### src/rtl/vi_pkg.sv
// Shared integer-pipeline definitions: opcodes, function codes and widths
// used by the issue stage and its scoreboard.
package vi_pkg;

   localparam int XLEN       = 64;
   localparam int NREG       = 32;
   localparam int REG_ADDR_W = 5;
   localparam int CNT_W      = 32;

   localparam logic [6:0] OPC_REG = 7'b0110011;
   localparam logic [6:0] OPC_IMM = 7'b0010011;

   localparam logic [2:0] F3_ADD = 3'b000;
   localparam logic [2:0] F3_SUB = 3'b000;
   localparam logic [2:0] F3_SLL = 3'b001;
   localparam logic [6:0] F7_ADD = 7'b0000000;
   localparam logic [6:0] F7_SUB = 7'b0100000;
   localparam logic [6:0] F7_SLL = 7'b0000000;

   typedef enum logic [1:0] {
      OPK_REG = 2'd0,
      OPK_IMM = 2'd1,
      OPK_ILL = 2'd2
   } opk_e;

   function automatic opk_e decode_opk(input logic [6:0] opc);
      case (opc)
         OPC_REG: return OPK_REG;
         OPC_IMM: return OPK_IMM;
         default: return OPK_ILL;
      endcase
   endfunction

endpackage

### src/rtl/int_scoreboard.sv
// Per-register busy bits for in-flight producers. x0 is never busy; a set and
// a clear of the same register in one cycle leaves it busy (newer producer wins).
module int_scoreboard #(
   parameter int NREG = 32,
   parameter int AW   = 5
) (
   input  logic          clk_i,
   input  logic          rsn_i,
   input  logic          flush_i,
   input  logic          set_en_i,
   input  logic [AW-1:0] set_addr_i,
   input  logic          clr_en_i,
   input  logic [AW-1:0] clr_addr_i,
   input  logic [AW-1:0] look_a_i,
   input  logic [AW-1:0] look_b_i,
   output logic          busy_a_o,
   output logic          busy_b_o
);

   logic [NREG-1:0] r_busy;
   logic [NREG-1:0] w_set_mask;
   logic [NREG-1:0] w_clr_mask;
   logic [NREG-1:0] w_busy_nxt;

   // Next busy vector: clear applied before set so the set dominates.
   always_comb begin
      w_set_mask = set_en_i ? (NREG'(1) << set_addr_i) : {NREG{1'b0}};
      w_clr_mask = clr_en_i ? (NREG'(1) << clr_addr_i) : {NREG{1'b0}};
      if (flush_i) begin
         w_busy_nxt = {NREG{1'b0}};
      end else begin
         w_busy_nxt = ((r_busy & ~w_clr_mask) | w_set_mask) & ~NREG'(1);
      end
   end

   // Busy register with synchronous reset.
   always_ff @(posedge clk_i) begin
      if (rsn_i) begin
         r_busy <= {NREG{1'b0}};
      end else begin
         r_busy <= w_busy_nxt;
      end
   end

   assign busy_a_o = r_busy[look_a_i];
   assign busy_b_o = r_busy[look_b_i];

endmodule

### src/rtl/int_issue.sv
// Decode/issue stage in front of int_alu: operand read with writeback bypass,
// RAW hazard stall via scoreboard, registered operands and stall counter.
module int_issue #(
   parameter int XLEN  = 64,
   parameter int NREG  = 32,
   parameter int CNT_W = 32
) (
   input  logic             clk_i,
   input  logic             rsn_i,
   input  logic             dec_valid_i,
   input  logic [31:0]      dec_instr_i,
   output logic             dec_ready_o,
   output logic [4:0]       rf_raddr_a_o,
   output logic [4:0]       rf_raddr_b_o,
   input  logic [XLEN-1:0]  rf_rdata_a_i,
   input  logic [XLEN-1:0]  rf_rdata_b_i,
   input  logic             wb_valid_i,
   input  logic [4:0]       wb_addr_i,
   input  logic [XLEN-1:0]  wb_data_i,
   input  logic             flush_i,
   output logic             alu_valid_o,
   output logic [31:0]      alu_instr_o,
   output logic [XLEN-1:0]  alu_data_a_o,
   output logic [XLEN-1:0]  alu_data_b_o,
   output logic [4:0]       alu_rd_o,
   output logic             illegal_o,
   output logic [CNT_W-1:0] stall_cnt_o
);

   import vi_pkg::*;

   logic [4:0]      w_rs1;
   logic [4:0]      w_rs2;
   logic [4:0]      w_rd;
   opk_e            w_opk;
   logic            w_is_reg;
   logic            w_supp;
   logic            w_byp_a;
   logic            w_byp_b;
   logic            w_busy_a;
   logic            w_busy_b;
   logic            w_stall;
   logic            w_xfer;
   logic            w_issue;
   logic            w_ill;
   logic [XLEN-1:0] w_opnd_a;
   logic [XLEN-1:0] w_opnd_b;
   logic [XLEN-1:0] w_data_b;

   logic             r_valid;
   logic [31:0]      r_instr;
   logic [XLEN-1:0]  r_data_a;
   logic [XLEN-1:0]  r_data_b;
   logic [4:0]       r_rd;
   logic             r_ill;
   logic [CNT_W-1:0] r_stall_cnt;

   assign w_rs1    = dec_instr_i[19:15];
   assign w_rs2    = dec_instr_i[24:20];
   assign w_rd     = dec_instr_i[11:7];
   assign w_opk    = decode_opk(dec_instr_i[6:0]);
   assign w_is_reg = (w_opk == OPK_REG);
   assign w_supp   = (w_opk != OPK_ILL);

   // Operand selection, immediate extension and hazard/handshake decisions.
   always_comb begin
      w_byp_a = wb_valid_i && (wb_addr_i == w_rs1) && (w_rs1 != 5'd0);
      w_byp_b = wb_valid_i && (wb_addr_i == w_rs2) && (w_rs2 != 5'd0);
      if (w_rs1 == 5'd0) begin
         w_opnd_a = {XLEN{1'b0}};
      end else if (w_byp_a) begin
         w_opnd_a = wb_data_i;
      end else begin
         w_opnd_a = rf_rdata_a_i;
      end
      if (w_rs2 == 5'd0) begin
         w_opnd_b = {XLEN{1'b0}};
      end else if (w_byp_b) begin
         w_opnd_b = wb_data_i;
      end else begin
         w_opnd_b = rf_rdata_b_i;
      end
      if (w_is_reg) begin
         w_data_b = w_opnd_b;
      end else begin
         w_data_b = {{(XLEN-12){dec_instr_i[31]}}, dec_instr_i[31:20]};
      end
      // Illegal opcodes skip the hazard check; flush forces ready high.
      w_stall = dec_valid_i && w_supp && !flush_i &&
                ((w_busy_a && !w_byp_a) || (w_is_reg && w_busy_b && !w_byp_b));
      w_xfer  = dec_valid_i && !w_stall && !flush_i;
      w_issue = w_xfer && w_supp;
      w_ill   = w_xfer && !w_supp;
   end

   int_scoreboard #(
      .NREG (NREG),
      .AW   (5)
   ) u_sb (
      .clk_i      (clk_i),
      .rsn_i      (rsn_i),
      .flush_i    (flush_i),
      .set_en_i   (w_issue),
      .set_addr_i (w_rd),
      .clr_en_i   (wb_valid_i),
      .clr_addr_i (wb_addr_i),
      .look_a_i   (w_rs1),
      .look_b_i   (w_rs2),
      .busy_a_o   (w_busy_a),
      .busy_b_o   (w_busy_b)
   );

   // ALU-side output register and saturating stall counter.
   always_ff @(posedge clk_i) begin
      if (rsn_i) begin
         r_valid     <= 1'b0;
         r_instr     <= 32'd0;
         r_data_a    <= {XLEN{1'b0}};
         r_data_b    <= {XLEN{1'b0}};
         r_rd        <= 5'd0;
         r_ill       <= 1'b0;
         r_stall_cnt <= {CNT_W{1'b0}};
      end else begin
         r_valid <= w_issue;
         r_ill   <= w_ill;
         if (w_issue) begin
            r_instr  <= dec_instr_i;
            r_data_a <= w_opnd_a;
            r_data_b <= w_data_b;
            r_rd     <= w_rd;
         end
         if (w_stall && (r_stall_cnt != {CNT_W{1'b1}})) begin
            r_stall_cnt <= r_stall_cnt + CNT_W'(1);
         end
      end
   end

   assign dec_ready_o  = !w_stall;
   assign rf_raddr_a_o = w_rs1;
   assign rf_raddr_b_o = w_rs2;
   assign alu_valid_o  = r_valid;
   assign alu_instr_o  = r_instr;
   assign alu_data_a_o = r_data_a;
   assign alu_data_b_o = r_data_b;
   assign alu_rd_o     = r_rd;
   assign illegal_o    = r_ill;
   assign stall_cnt_o  = r_stall_cnt;

endmodule
### config.mk
export PLATFORM = ihp-sg13g2
export DESIGN_NAME = int_issue
export DESIGN_NICKNAME = d
export VERILOG_FILES = /design/src/rtl/vi_pkg.sv /design/src/rtl/int_scoreboard.sv /design/src/rtl/int_issue.sv
export SDC_FILE = /design/constraint.sdc
export NUM_CORES = 1
export LEC_CHECK = 0
export BUFFER_PORTS_ARGS = -buffer_cell sg13g2_buf_2
export CORE_ASPECT_RATIO = 0.7
export CORE_UTILIZATION = 40
export DETAILED_ROUTE_END_ITERATION = 16
export PLACE_DENSITY_LB_ADDON = 0.25
export SYNTH_ARGS = -nofsm -noshare
export SYNTH_HDL_FRONTEND = slang
export SYNTH_HIERARCHICAL = 1
export SYNTH_SLANG_ARGS = --single-unit
### constraint.sdc
create_clock -name clk_i -period 2.1 [get_ports clk_i]
set_input_delay 0.21 -clock clk_i [delete_from_list [all_inputs] [get_ports clk_i]]
set_output_delay 0.21 -clock clk_i [all_outputs]
set_load 0.1 [all_outputs]
==> results of run 1 <==
synth_stat cells (8+ instances only):
library cell  number
a21oi_1           82
a221oi_1          70
and2_1            13
and4_1             9
buf_1             67
buf_2             54
dfrbpq_1         225
inv_1             76
mux2_1           146
mux4_1            13
nand2_1          142
nand2b_1          13
nand3_1           25
nand3b_1          11
nand4_1           19
nor2_1           161
nor2b_1           85
nor3_1            83
nor4_1             8
o21ai_1           49
or2_1             10
or3_1             19
xor2_1             8
cell type report:
class	instances	area, um2
sequential	225	11100
fill	3248	26100
multi-input combinational	984	10800
timing repair buffer	633	5950
clock inverter	1	5.44
clock buffer	42	1910
inverter	77	421
tie	225	1630
what timing repair did:
item / 4_1_cts / 5_1_grt
setup buffers: 1 / 2
hold endpoints to repair: 0 / 0
setup endpoints to repair: 1 / 3
resized for setup: 5 / 25
pin swaps: 1 / 2
gates cloned: 0 / 0
power breakdown:
group / switching (W) / internal [W]
Clock: 0.00141 / 0.00291
Sequential: 0.00000431 / 0.00582
Combinational: 0.000388 / 0.000303
Total: 0.00180 / 0.00904
worst max-delay path: stages (launching register included):
cell	delay (ns)
dfrbpq_2	0.20
mux4_1	0.20
mux2_1	0.13
nand3b_1	0.05
nand4_1	0.17
inv_1	0.06
or4_1	0.09
a21o_1	0.08
nand3_1	0.15
inv_2	0.18
and2_1	0.15
buf_1	0.08
nand4_1	0.18
a21oi_1	0.12
how the worst max path moves through the flow:
stage	from	cells past startpoint	end	slack, ns
after floorplan	dec_instr_i[20]	17	u_sb/r_busy[3]$_SDFF_PP0_	0.12
after global placement	dec_instr_i[20]	14	u_sb/r_busy[23]$_SDFF_PP0_	0.03
after detailed placement	dec_instr_i[20]	15	alu_data_b_o[33]$_SDFFE_PP0P_	-0.1
after CTS	u_sb/r_busy[29]$_SDFF_PP0_	12	dec_ready_o	0.02
after global routing	u_sb/r_busy[9]$_SDFF_PP0_	12	dec_ready_o	0.02
final	u_sb/r_busy[13]$_SDFF_PP0_	13	u_sb/r_busy[23]$_SDFF_PP0_	0.10
registers in the layout, indices dropped and copies added (netlist names):
name,count
u_sb/r_busy,31
alu_data_b_o,64
stall_cnt_o,32
alu_data_a_o,64
alu_instr_o,32
illegal_o,1
alu_valid_o,1
metrics by stage:
step                      utilization  cells  hold WS, ns
final                           0.549   2187        0.127
after global routing            0.549   2187        0.109
after CTS                       0.548   2185       0.0928
after detailed placement        0.514   2141        0.266
after global placement          0.514   2140        0.264
after floorplan                     -   1641        0.290
routing by layer:
metal / global-route usage / vias to the layer above / part of all wire
Metal5: 0 / - / 0.0015
Metal4: 0.000799 / 8 / 0.026
Metal3: 0.189 / 283 / 0.46
Metal2: 0.276 / 5855 / 0.52
Metal1: - / 6388 / -
kinds of logic after synthesis:
family	count (synthesis)
flops	225
mux	159
simple gates	609
other cells	2
compound gates	207
xor+xnor	9
buf+inv	207
==> flow_results.xml, run 1 <==
<?xml version="1.0" encoding="UTF-8"?>
<metrics>
  <group name="worst_hold_path">
    <metric name="worst_hold_depth" unit="">3</metric>
    <metric name="timing.hold.worst_endpoint" unit="">alu_instr_o[13]$_SDFFE_PP0P_</metric>
    <metric name="path_category_of_the_worst_min_delay_check" unit="">in2reg</metric>
    <metric name="hold_path_startpoint" unit="">dec_instr_i[13]</metric>
  </group>
  <group name="timing">
    <metric name="finalHoldViolations" unit="">0</metric>
    <metric name="final.period_utilization" unit="">0.951</metric>
    <metric name="max_clock_freq" unit="MHz">501</metric>
    <metric name="timing_worst_slew_pin_value" unit="ns">0.294</metric>
    <metric name="setup_violations" unit="">0</metric>
    <metric name="report.final.slew_viol_count" unit="">0</metric>
    <metric name="relSlewSlack" unit="">0.883</metric>
    <metric name="drv_fanout" unit="">0</metric>
    <metric name="final_period_minus_worst_setup_slack" unit="ns">2.00</metric>
    <metric name="grt_setup_unrepaired" unit="">false</metric>
    <metric name="postLayoutSetupSlackWorst" unit="ns">0.104</metric>
    <metric name="setup_tns" unit="ns">0</metric>
    <metric name="skew" unit="ns">0.00957</metric>
  </group>
  <group name="die">
    <metric name="starting_utilization_of_the_core_area" unit="">0.405</metric>
    <metric name="floorplan.die_area" unit="um2">77000</metric>
    <metric name="die_width" unit="um">324</metric>
    <metric name="nWellTaps" unit="">0</metric>
    <metric name="fp.dieH" unit="um">237</metric>
    <metric name="io_pins" unit="">444</metric>
    <metric name="core" unit="um2">57900</metric>
    <metric name="floorplan.rows" unit="">53</metric>
  </group>
  <group name="yosys">
    <metric name="synth_simple_gate_area_share" unit="">0.223</metric>
    <metric name="multiplexer_share_of_the_synthesized_area" unit="">0.134</metric>
    <metric name="cell_accounting_for_the_most_synthesized_area" unit="">dfrbpq_1</metric>
    <metric name="synthesis.instances" unit="">1418</metric>
    <metric name="synth_comb_area_leader" unit="">simple AND/OR/NAND/NOR gates</metric>
    <metric name="syn-cell-area" unit="um2">23400</metric>
    <metric name="synth_top_flop_cell" unit="">dfrbpq_1</metric>
    <metric name="yosys.area_share.xor_xnor" unit="">0.00558</metric>
    <metric name="post_synth.cell_area_avg" unit="um2">16.5</metric>
    <metric name="ffs_latches_synth" unit="">225</metric>
    <metric name="yosysTopAreaCellShare" unit="">0.471</metric>
    <metric name="yosysUniqueCellTypes" unit="">37</metric>
    <metric name="synth_warnings" unit="">4</metric>
    <metric name="synthTopCellsByArea" unit="">dfrbpq_1 47%, mux2_1 11%, nor2_1 5.0%</metric>
    <metric name="synth_compound_area_frac" unit="">0.0974</metric>
    <metric name="synth.yosys.seq_area_share" unit="">0.471</metric>
  </group>
  <group name="worst_setup_path">
    <metric name="critPathRequiredTime" unit="ns">2.22</metric>
    <metric name="r2r_slack" unit="ns">0.10</metric>
    <metric name="critical_path.reg2reg.endpoint" unit="">u_sb/r_busy[23]$_SDFF_PP0_</metric>
    <metric name="criticalPathCategory" unit="">reg2reg</metric>
    <metric name="worst-path-max-fanout" unit="">8</metric>
    <metric name="cp.arrival" unit="ns">2.12</metric>
    <metric name="reg2reg_from" unit="">u_sb/r_busy[13]$_SDFF_PP0_</metric>
    <metric name="endpoint_kind" unit="">flip-flop</metric>
    <metric name="reg2regPathDepth" unit="">13</metric>
    <metric name="start_kind" unit="">flip-flop</metric>
  </group>
  <group name="global_routing">
    <metric name="antenna_found_initial" unit="">0</metric>
    <metric name="grt_remaining_overflow" unit="">0</metric>
    <metric name="wire_length_of_the_first_global_routing_pass" unit="um">99900</metric>
    <metric name="global_route.usage.total" unit="">0.114</metric>
    <metric name="grt_max_degree" unit="">9</metric>
    <metric name="first_global_vias" unit="">12900</metric>
  </group>
  <group name="clock_tree">
    <metric name="cts_tree" unit="">done</metric>
    <metric name="htreeDepth" unit="">3</metric>
    <metric name="clk_latency" unit="ns">0.26</metric>
    <metric name="clock-sinks" unit="">225</metric>
    <metric name="tritoncts.num_buffers" unit="">38</metric>
    <metric name="postCtsHoldBufs" unit="">0</metric>
    <metric name="clock_pin_slew_on_the_worst_setup_and_hold_paths" unit="ns">0.03</metric>
    <metric name="cts_max_path_buffers" unit="">3</metric>
    <metric name="ctsRootBufferMaster" unit="">buf_16</metric>
  </group>
  <group name="placed_design">
    <metric name="gpl.final_weighted_congestion" unit="">0.608</metric>
    <metric name="pre_cts_slack" unit="ns">-0.0980</metric>
    <metric name="dp_hpwl" unit="um">57700</metric>
    <metric name="total_cell_area_at_the_placement_stage" unit="um2">29800</metric>
    <metric name="port_buffers" unit="">443</metric>
  </group>
  <group name="power_and_ir_drop">
    <metric name="report.power.total" unit="W">0.0108</metric>
    <metric name="leakagePower" unit="nW">1820</metric>
    <metric name="powerDensity" unit="nW/um2">341</metric>
    <metric name="peakVddDrop" unit="mV">6.33</metric>
  </group>
  <group name="detailed_routing">
    <metric name="drt_pre_antenna_iters" unit="">4</metric>
    <metric name="route.metal4.wl" unit="um">1820</metric>
    <metric name="avgRoutedWirePerCell" unit="um">31.6</metric>
    <metric name="route.final.wire_length" unit="um">69200</metric>
    <metric name="remaining_drc_errors" unit="">0</metric>
    <metric name="route.metal3.wl" unit="um">31600</metric>
    <metric name="dr.first_iter.drc_count" unit="">761</metric>
    <metric name="antenna_violating_nets_post_route" unit="">0</metric>
    <metric name="detail_route.wirelength.metal2" unit="um">35600</metric>
    <metric name="viasPerCell" unit="">5.73</metric>
    <metric name="dr_total_vias" unit="">12500</metric>
  </group>
  <group name="cells_and_area">
    <metric name="mostFrequentLayoutCell" unit="">buf_2</metric>
    <metric name="drive_gt1_frac" unit="">0.269</metric>
    <metric name="layout_common_cells" unit="">469 x buf_2, 225 x tiehi, 199 x dfrbpq_1</metric>
    <metric name="finish.instance_area" unit="um2">31800</metric>
    <metric name="antenna_cells" unit="">0</metric>
    <metric name="net_total_in_the_final_layout" unit="">2418</metric>
    <metric name="layout-area-overhead-vs-synth" unit="%">35.7</metric>
  </group>
  <group name="flow_run">
    <metric name="number_of_violations_of_the_max_capacitance_limit" unit="">0</metric>
  </group>
  <group name="outcome">
    <metric name="status" unit="">finished clean</metric>
  </group>
</metrics>
Note: power is estimated with default switching activity, not from simulation.
==> run 2: changes to the inputs <==
--- a/config.mk
+++ b/config.mk
@@ -12,5 +12,4 @@
 export PLACE_DENSITY_LB_ADDON = 0.25
 export SYNTH_ARGS = -nofsm -noshare
 export SYNTH_HDL_FRONTEND = slang
-export SYNTH_HIERARCHICAL = 1
 export SYNTH_SLANG_ARGS = --single-unit
==> flow_results.xml, run 2 <==
<?xml version="1.0" encoding="UTF-8"?>
<metrics>
  <group name="worst_setup_path">
    <metric name="cp.arrival" unit="ns">1.76</metric>
    <metric name="start_kind" unit="">flip-flop</metric>
    <metric name="criticalPathCategory" unit="">reg2out</metric>
    <metric name="endpoint_kind" unit="">output port</metric>
    <metric name="worst-path-max-fanout" unit="">8</metric>
    <metric name="critPathRequiredTime" unit="ns">1.89</metric>
  </group>
  <group name="die">
    <metric name="floorplan.die_area" unit="um2">77200</metric>
    <metric name="floorplan.rows" unit="">53</metric>
    <metric name="die_width" unit="um">325</metric>
    <metric name="starting_utilization_of_the_core_area" unit="">0.406</metric>
    <metric name="io_pins" unit="">444</metric>
    <metric name="nWellTaps" unit="">0</metric>
    <metric name="core" unit="um2">57900</metric>
    <metric name="fp.dieH" unit="um">238</metric>
  </group>
  <group name="yosys">
    <metric name="synthesis.instances" unit="">1454</metric>
    <metric name="cell_accounting_for_the_most_synthesized_area" unit="">dfrbpq_1</metric>
    <metric name="yosysTopAreaCellShare" unit="">0.469</metric>
    <metric name="synth_most_common_cell" unit="">dfrbpq_1</metric>
    <metric name="post_synth.cell_area_avg" unit="um2">16.2</metric>
    <metric name="synth_warnings" unit="">1</metric>
    <metric name="synth.cells.most_frequent" unit="">225 x dfrbpq_1, 197 x nand2_1, 109 x nand3_1</metric>
    <metric name="synthTopCellsByArea" unit="">dfrbpq_1 47%, mux2_1 7.1%, nand2_1 6.1%</metric>
    <metric name="ffs_latches_synth" unit="">225</metric>
    <metric name="yosysUniqueCellTypes" unit="">31</metric>
    <metric name="synth.yosys.seq_area_share" unit="">0.469</metric>
    <metric name="synth_top_flop_cell" unit="">dfrbpq_1</metric>
    <metric name="syn-cell-area" unit="um2">23500</metric>
  </group>
  <group name="timing">
    <metric name="setup_violations" unit="">0</metric>
    <metric name="report.final.slew_viol_count" unit="">0</metric>
    <metric name="grt_setup_unrepaired" unit="">false</metric>
    <metric name="worst_hold_slack" unit="ns">0.0901</metric>
    <metric name="timing_worst_slew_pin_value" unit="ns">0.438</metric>
    <metric name="final_period_minus_worst_setup_slack" unit="ns">1.97</metric>
    <metric name="finalHoldViolations" unit="">0</metric>
    <metric name="max_clock_freq" unit="MHz">507</metric>
    <metric name="skew" unit="ns">0.00630</metric>
    <metric name="final.period_utilization" unit="">0.938</metric>
    <metric name="relSlewSlack" unit="">0.825</metric>
    <metric name="drv_fanout" unit="">0</metric>
  </group>
  <group name="cells_and_area">
    <metric name="antenna_cells" unit="">0</metric>
    <metric name="mostFrequentLayoutCell" unit="">buf_2</metric>
    <metric name="finish.cell_count_without_fillers" unit="">2223</metric>
    <metric name="drive_gt1_frac" unit="">0.247</metric>
    <metric name="net_total_in_the_final_layout" unit="">2454</metric>
    <metric name="layout_common_cells" unit="">473 x buf_2, 225 x dfrbpq_1, 225 x tiehi</metric>
    <metric name="layout-area-overhead-vs-synth" unit="%">34.2</metric>
  </group>
  <group name="placed_design">
    <metric name="dp_hpwl" unit="um">56500</metric>
    <metric name="placedCellCount" unit="">2177</metric>
    <metric name="gpl.final_weighted_congestion" unit="">0.609</metric>
    <metric name="port_buffers" unit="">443</metric>
  </group>
  <group name="detailed_routing">
    <metric name="viasPerCell" unit="">5.75</metric>
    <metric name="drt_pre_antenna_iters" unit="">5</metric>
    <metric name="antenna_violating_nets_post_route" unit="">0</metric>
    <metric name="remaining_drc_errors" unit="">0</metric>
    <metric name="dr.first_iter.drc_count" unit="">804</metric>
    <metric name="avgRoutedWirePerCell" unit="um">30.3</metric>
    <metric name="route.final.wire_length" unit="um">67400</metric>
    <metric name="dr_total_vias" unit="">12800</metric>
  </group>
  <group name="global_routing">
    <metric name="antenna_found_initial" unit="">0</metric>
    <metric name="grt_max_degree" unit="">9</metric>
    <metric name="grt_remaining_overflow" unit="">0</metric>
    <metric name="wire_length_of_the_first_global_routing_pass" unit="um">99600</metric>
    <metric name="global_route.usage.total" unit="">0.110</metric>
    <metric name="first_global_vias" unit="">13400</metric>
  </group>
  <group name="clock_tree">
    <metric name="clock-sinks" unit="">225</metric>
    <metric name="tritoncts.num_buffers" unit="">38</metric>
    <metric name="htreeDepth" unit="">3</metric>
    <metric name="cts_tree" unit="">done</metric>
    <metric name="cts-resized-gates" unit="">0</metric>
    <metric name="cts_setup_buffers" unit="">0</metric>
    <metric name="ctsRootBufferMaster" unit="">buf_16</metric>
    <metric name="cts_max_path_buffers" unit="">3</metric>
    <metric name="postCtsHoldBufs" unit="">0</metric>
    <metric name="clock_pin_slew_on_the_worst_setup_and_hold_paths" unit="ns">0.02</metric>
    <metric name="clk_latency" unit="ns">0.26</metric>
  </group>
  <group name="power_and_ir_drop">
    <metric name="peakVddDrop" unit="mV">5.96</metric>
    <metric name="leakagePower" unit="nW">1830</metric>
    <metric name="powerDensity" unit="nW/um2">342</metric>
  </group>
  <group name="flow_run">
    <metric name="number_of_violations_of_the_max_capacitance_limit" unit="">0</metric>
  </group>
  <group name="outcome">
    <metric name="status" unit="">finished clean</metric>
  </group>
  <group name="worst_hold_path">
    <metric name="path_category_of_the_worst_min_delay_check" unit="">in2reg</metric>
  </group>
</metrics>
==> run 2: cell count changes after synthesis, sizes merged, moves of 12 or more <==
cell | before | now
nor2b | 85 | 18
nand2 | 142 | 197
and2 | 13 | 26
a221oi | 70 | 56
nand3 | 25 | 109
and3 | 3 | 69
buf | 130 | 161
a21oi | 83 | 50
mux2 | 146 | 92
nand2b | 13 | 41
inv | 77 | 65
nor2 | 162 | 102
==> run 2: metrics by stage <==
| step | setup TNS, ns | setup WS [ns] | power, W | utilization | area (um2) |
|---|---|---|---|---|---|
| global placement | -0.224 | -0.0362 | 0.00649 | 0.511 | 29600 |
| finish | 0 | 0.129 | 0.0108 | 0.545 | 31500 |
| CTS | 0 | 0.0453 | 0.0108 | 0.544 | 31500 |
| detailed placement | -0.627 | -0.0889 | 0.00650 | 0.511 | 29600 |
| floorplan | 0 | 0.0931 | 0.00623 | - | 25100 |
| global route | 0 | 0.00628 | 0.0111 | 0.545 | 31500 |
==> run 2: final timing paths <==
check | slack, ns | depth (start not counted) | endpoint | start
setup reg to reg | 0.18 | 12 | alu_data_b_o[7]$_SDFFE_PP0P_ | u_sb.r_busy[21]$_SDFF_PP0_
hold / removal | 0.09 | 2 | illegal_o$_SDFF_PP0_ | flush_i
hold reg to reg | 0.27 | 1 | alu_instr_o[6]$_SDFFE_PP0P_ | alu_instr_o[6]$_SDFFE_PP0P_
setup / recovery | 0.13 | 9 | dec_ready_o | u_sb.r_busy[24]$_SDFF_PP0_
==> run 2: final cells by class <==
cell class | count | area [um2]
clock buffers | 42 | 1910
repair buffers | 663 | 6070
flip-flops and latches | 225 | 11000
multi-input cells | 1002 | 10500
clock inverters | 1 | 5.44
tie cells | 225 | 1630
inverters | 65 | 354
fillers | 3301 | 26400
==> run 2: critical path: stages, from the launching register on <==
cell and delay, ns:
dfrbpq_1 0.23, mux2_1 0.13, mux4_1 0.15, nor2_1 0.05, nor4_2 0.20, a22oi_1 0.14
buf_8 0.12, buf_2 0.12, nand2b_1 0.20, buf_16 0.14
==> run 2: kinds of logic (layout without fill, tap and decap cells) <==
logic type,count (synthesis),count (layout),synth area share
compound gates,170,170,0.0796
flops,225,225,0.469
simple gates,721,721,0.277
buf+inv,226,771,0.0820
mux,101,101,0.0857
other cells,1,225,0.000309
xor+xnor,10,10,0.00618
==> run 2: power by group <==
group          switching [W]  internal [W]  total (W)
Clock                0.00141       0.00291    0.00432
Sequential        0.00000323       0.00582    0.00582
Combinational       0.000382      0.000263   0.000645
==> run 2: per-layer routing <==
metal / track usage / wire (um)
Metal5: 0 / 7
Metal4: 0.00121 / 1870
Metal3: 0.183 / 30500
Metal2: 0.265 / 35000
==> run 3: changes to the inputs <==
==> constraint.sdc (replaced) <==
create_clock -name clk_i -period 2.1 [get_ports clk_i]
set_input_delay 0.105 -clock clk_i [delete_from_list [all_inputs] [get_ports clk_i]]
set_output_delay 0.105 -clock clk_i [all_outputs]
set_load 0.1 [all_outputs]
==> flow_results.xml, run 3 (synthesis gave the netlist of run 2 again) <==
<?xml version="1.0" encoding="UTF-8"?>
<metrics>
  <group name="worst_hold_path">
    <metric name="hold_path_startpoint" unit="">dec_instr_i[30]</metric>
    <metric name="worst_hold_depth" unit="">3</metric>
    <metric name="path_category_of_the_worst_min_delay_check" unit="">in2reg</metric>
    <metric name="timing.hold.worst_endpoint" unit="">alu_instr_o[30]$_SDFFE_PP0P_</metric>
  </group>
  <group name="cells_and_area">
    <metric name="drive_gt1_frac" unit="">0.240</metric>
    <metric name="num-fill-cells" unit="">3307</metric>
    <metric name="layout_common_cells" unit="">467 x buf_2, 225 x dfrbpq_1, 225 x tiehi</metric>
    <metric name="net_total_in_the_final_layout" unit="">2448</metric>
    <metric name="mostFrequentLayoutCell" unit="">buf_2</metric>
    <metric name="antenna_cells" unit="">0</metric>
    <metric name="layout-area-overhead-vs-synth" unit="%">33.8</metric>
    <metric name="finish.instance_area" unit="um2">31400</metric>
    <metric name="post_layout_utilization_of_the_core" unit="">0.543</metric>
  </group>
  <group name="die">
    <metric name="floorplan.die_area" unit="um2">77200</metric>
    <metric name="nWellTaps" unit="">0</metric>
    <metric name="fp.dieH" unit="um">238</metric>
    <metric name="starting_utilization_of_the_core_area" unit="">0.406</metric>
    <metric name="io_pins" unit="">444</metric>
    <metric name="die_width" unit="um">325</metric>
    <metric name="core" unit="um2">57900</metric>
    <metric name="floorplan.rows" unit="">53</metric>
  </group>
  <group name="clock_tree">
    <metric name="ctsRootBufferMaster" unit="">buf_16</metric>
    <metric name="cts_tree" unit="">done</metric>
    <metric name="cts_max_path_buffers" unit="">3</metric>
    <metric name="tritoncts.num_buffers" unit="">38</metric>
    <metric name="clock-sinks" unit="">225</metric>
    <metric name="htreeDepth" unit="">3</metric>
    <metric name="cts-resized-gates" unit="">0</metric>
    <metric name="clock_pin_slew_on_the_worst_setup_and_hold_paths" unit="ns">0.03</metric>
    <metric name="clk_latency" unit="ns">0.26</metric>
  </group>
  <group name="flow_run">
    <metric name="number_of_violations_of_the_max_capacitance_limit" unit="">0</metric>
  </group>
  <group name="timing">
    <metric name="relSlewSlack" unit="">0.844</metric>
    <metric name="skew" unit="ns">0.00835</metric>
    <metric name="grt_setup_unrepaired" unit="">false</metric>
    <metric name="drv_fanout" unit="">0</metric>
    <metric name="timing_worst_slew_pin_value" unit="ns">0.391</metric>
    <metric name="worst_hold_slack" unit="ns">0.0401</metric>
    <metric name="finalHoldViolations" unit="">0</metric>
    <metric name="final.period_utilization" unit="">0.938</metric>
    <metric name="final_period_minus_worst_setup_slack" unit="ns">1.97</metric>
    <metric name="report.final.slew_viol_count" unit="">0</metric>
    <metric name="max_clock_freq" unit="MHz">507</metric>
    <metric name="setup_violations" unit="">0</metric>
  </group>
  <group name="worst_setup_path">
    <metric name="cp.arrival" unit="ns">2.09</metric>
    <metric name="endpoint_kind" unit="">flip-flop</metric>
    <metric name="start_kind" unit="">flip-flop</metric>
    <metric name="criticalPathCategory" unit="">reg2reg</metric>
    <metric name="reg2regPathDepth" unit="">11</metric>
    <metric name="critical_path.slowest_cell" unit="">a221oi_1</metric>
    <metric name="timing.critical_path.slowest_cell_delay" unit="ns">0.22</metric>
    <metric name="worst-path-max-fanout" unit="">8</metric>
    <metric name="r2r_slack" unit="ns">0.13</metric>
    <metric name="critPathRequiredTime" unit="ns">2.22</metric>
    <metric name="critical_path.reg2reg.endpoint" unit="">alu_data_b_o[60]$_SDFFE_PP0P_</metric>
    <metric name="critical_path.cell_chain" unit="">mux4_1, mux2_1, and2_1, or3_1, a221oi_1, buf_4, and2_1, buf_8, buf_4, buf_1, a221oi_1</metric>
    <metric name="reg2reg_from" unit="">u_sb.r_busy[14]$_SDFF_PP0_</metric>
  </group>
  <group name="global_routing">
    <metric name="grt_max_degree" unit="">9</metric>
    <metric name="grt_remaining_overflow" unit="">0</metric>
    <metric name="wire_length_of_the_first_global_routing_pass" unit="um">100000</metric>
    <metric name="global_route.usage.total" unit="">0.111</metric>
    <metric name="antenna_found_initial" unit="">0</metric>
    <metric name="first_global_vias" unit="">13400</metric>
  </group>
  <group name="detailed_routing">
    <metric name="route.final.wire_length" unit="um">67300</metric>
    <metric name="drt_pre_antenna_iters" unit="">5</metric>
    <metric name="remaining_drc_errors" unit="">0</metric>
    <metric name="dr_total_vias" unit="">12800</metric>
    <metric name="avgRoutedWirePerCell" unit="um">30.4</metric>
    <metric name="antenna_violating_nets_post_route" unit="">0</metric>
    <metric name="dr.first_iter.drc_count" unit="">930</metric>
    <metric name="viasPerCell" unit="">5.77</metric>
  </group>
  <group name="outcome">
    <metric name="status" unit="">finished clean</metric>
  </group>
  <group name="placed_design">
    <metric name="dp_hpwl" unit="um">56000</metric>
    <metric name="total_cell_area_at_the_placement_stage" unit="um2">29400</metric>
    <metric name="port_buffers" unit="">443</metric>
    <metric name="gpl.final_weighted_congestion" unit="">0.610</metric>
  </group>
  <group name="power_and_ir_drop">
    <metric name="report.power.total" unit="W">0.0108</metric>
    <metric name="peakVddDrop" unit="mV">10.1</metric>
    <metric name="leakagePower" unit="nW">1830</metric>
    <metric name="powerDensity" unit="nW/um2">343</metric>
  </group>
</metrics>
-- run 3: cell types whose count changed in the layout (fill, tap and decap cells not counted), sizes merged --
cell / before / now
dlygate4sd3: 0 / 9
buf: 705 / 690
-- run 3: how the worst max path moves through the flow --
stage                                startpoint                             to  slack [ns]  cells past startpoint
finish               u_sb.r_busy[14]$_SDFF_PP0_  alu_data_b_o[60]$_SDFFE_PP0P_        0.13                     11
global route         u_sb.r_busy[30]$_SDFF_PP0_  alu_data_b_o[58]$_SDFFE_PP0P_        0.03                     11
CTS                  u_sb.r_busy[30]$_SDFF_PP0_  alu_data_b_o[56]$_SDFFE_PP0P_        0.12                     11
detailed placement              dec_instr_i[20]  alu_data_b_o[56]$_SDFFE_PP0P_       -0.03                     13
global placement                dec_instr_i[20]  alu_data_a_o[48]$_SDFFE_PP0P_         0.1                     12
floorplan           stall_cnt_o[1]$_SDFFE_PP0P_   stall_cnt_o[24]$_SDFFE_PP0P_        0.09                     10
-- run 3: per-stage QoR --
step	setup TNS (ns)	setup slack, ns	instances
after floorplan	0	0.0931	1678
after global placement	0	0.0964	2162
after detailed placement	-0.176	-0.0295	2165
after CTS	0	0.121	2217
after global routing	0	0.0270	2217
final	0	0.129	2217
-- run 3: worst max-delay path: cells and delay by family (launching register included) --
family / cells / cell delay [ns]
simple gates: 3 / 0.41
flops: 1 / 0.20
buf+inv: 4 / 0.56
mux: 2 / 0.32
compound gates: 2 / 0.33
-- run 3: timing repair --
action / in CTS / in global routing
hold buffers: 9 / 0
setup buffers: 0 / 0
endpoints found under the hold margin: 8 / 0
endpoints found under the setup margin: 0 / 0
-- run 3: cell type report --
class                      count  area, um2  area share
clock inverter                 1       5.44    0.000173
clock buffer                  42       1910      0.0606
sequential                   225      11000       0.351
multi-input combinational   1002      10500       0.335
timing repair buffer         657       5970       0.190
inverter                      65        354      0.0113
tie                          225       1630      0.0520
-- run 3: metal layers --
layer	vias to the layer above	routed length [um]	global-route usage	part of all wire
Metal3	340	30500	0.184	0.45
Metal1	6512	-	-	-
Metal2	5926	34400	0.267	0.51
Metal5	-	118	0.000176	0.0018
Metal4	14	2290	0.00137	0.034
-- run 3: power by group --
| group | switching (W) | internal (W) | total, W |
|---|---|---|---|
| sequential | 0.00000326 | 0.00582 | 0.00582 |
| clock | 0.00139 | 0.00291 | 0.00430 |
| combinational | 0.000382 | 0.000267 | 0.000649 |
| total | 0.00177 | 0.00900 | 0.0108 |
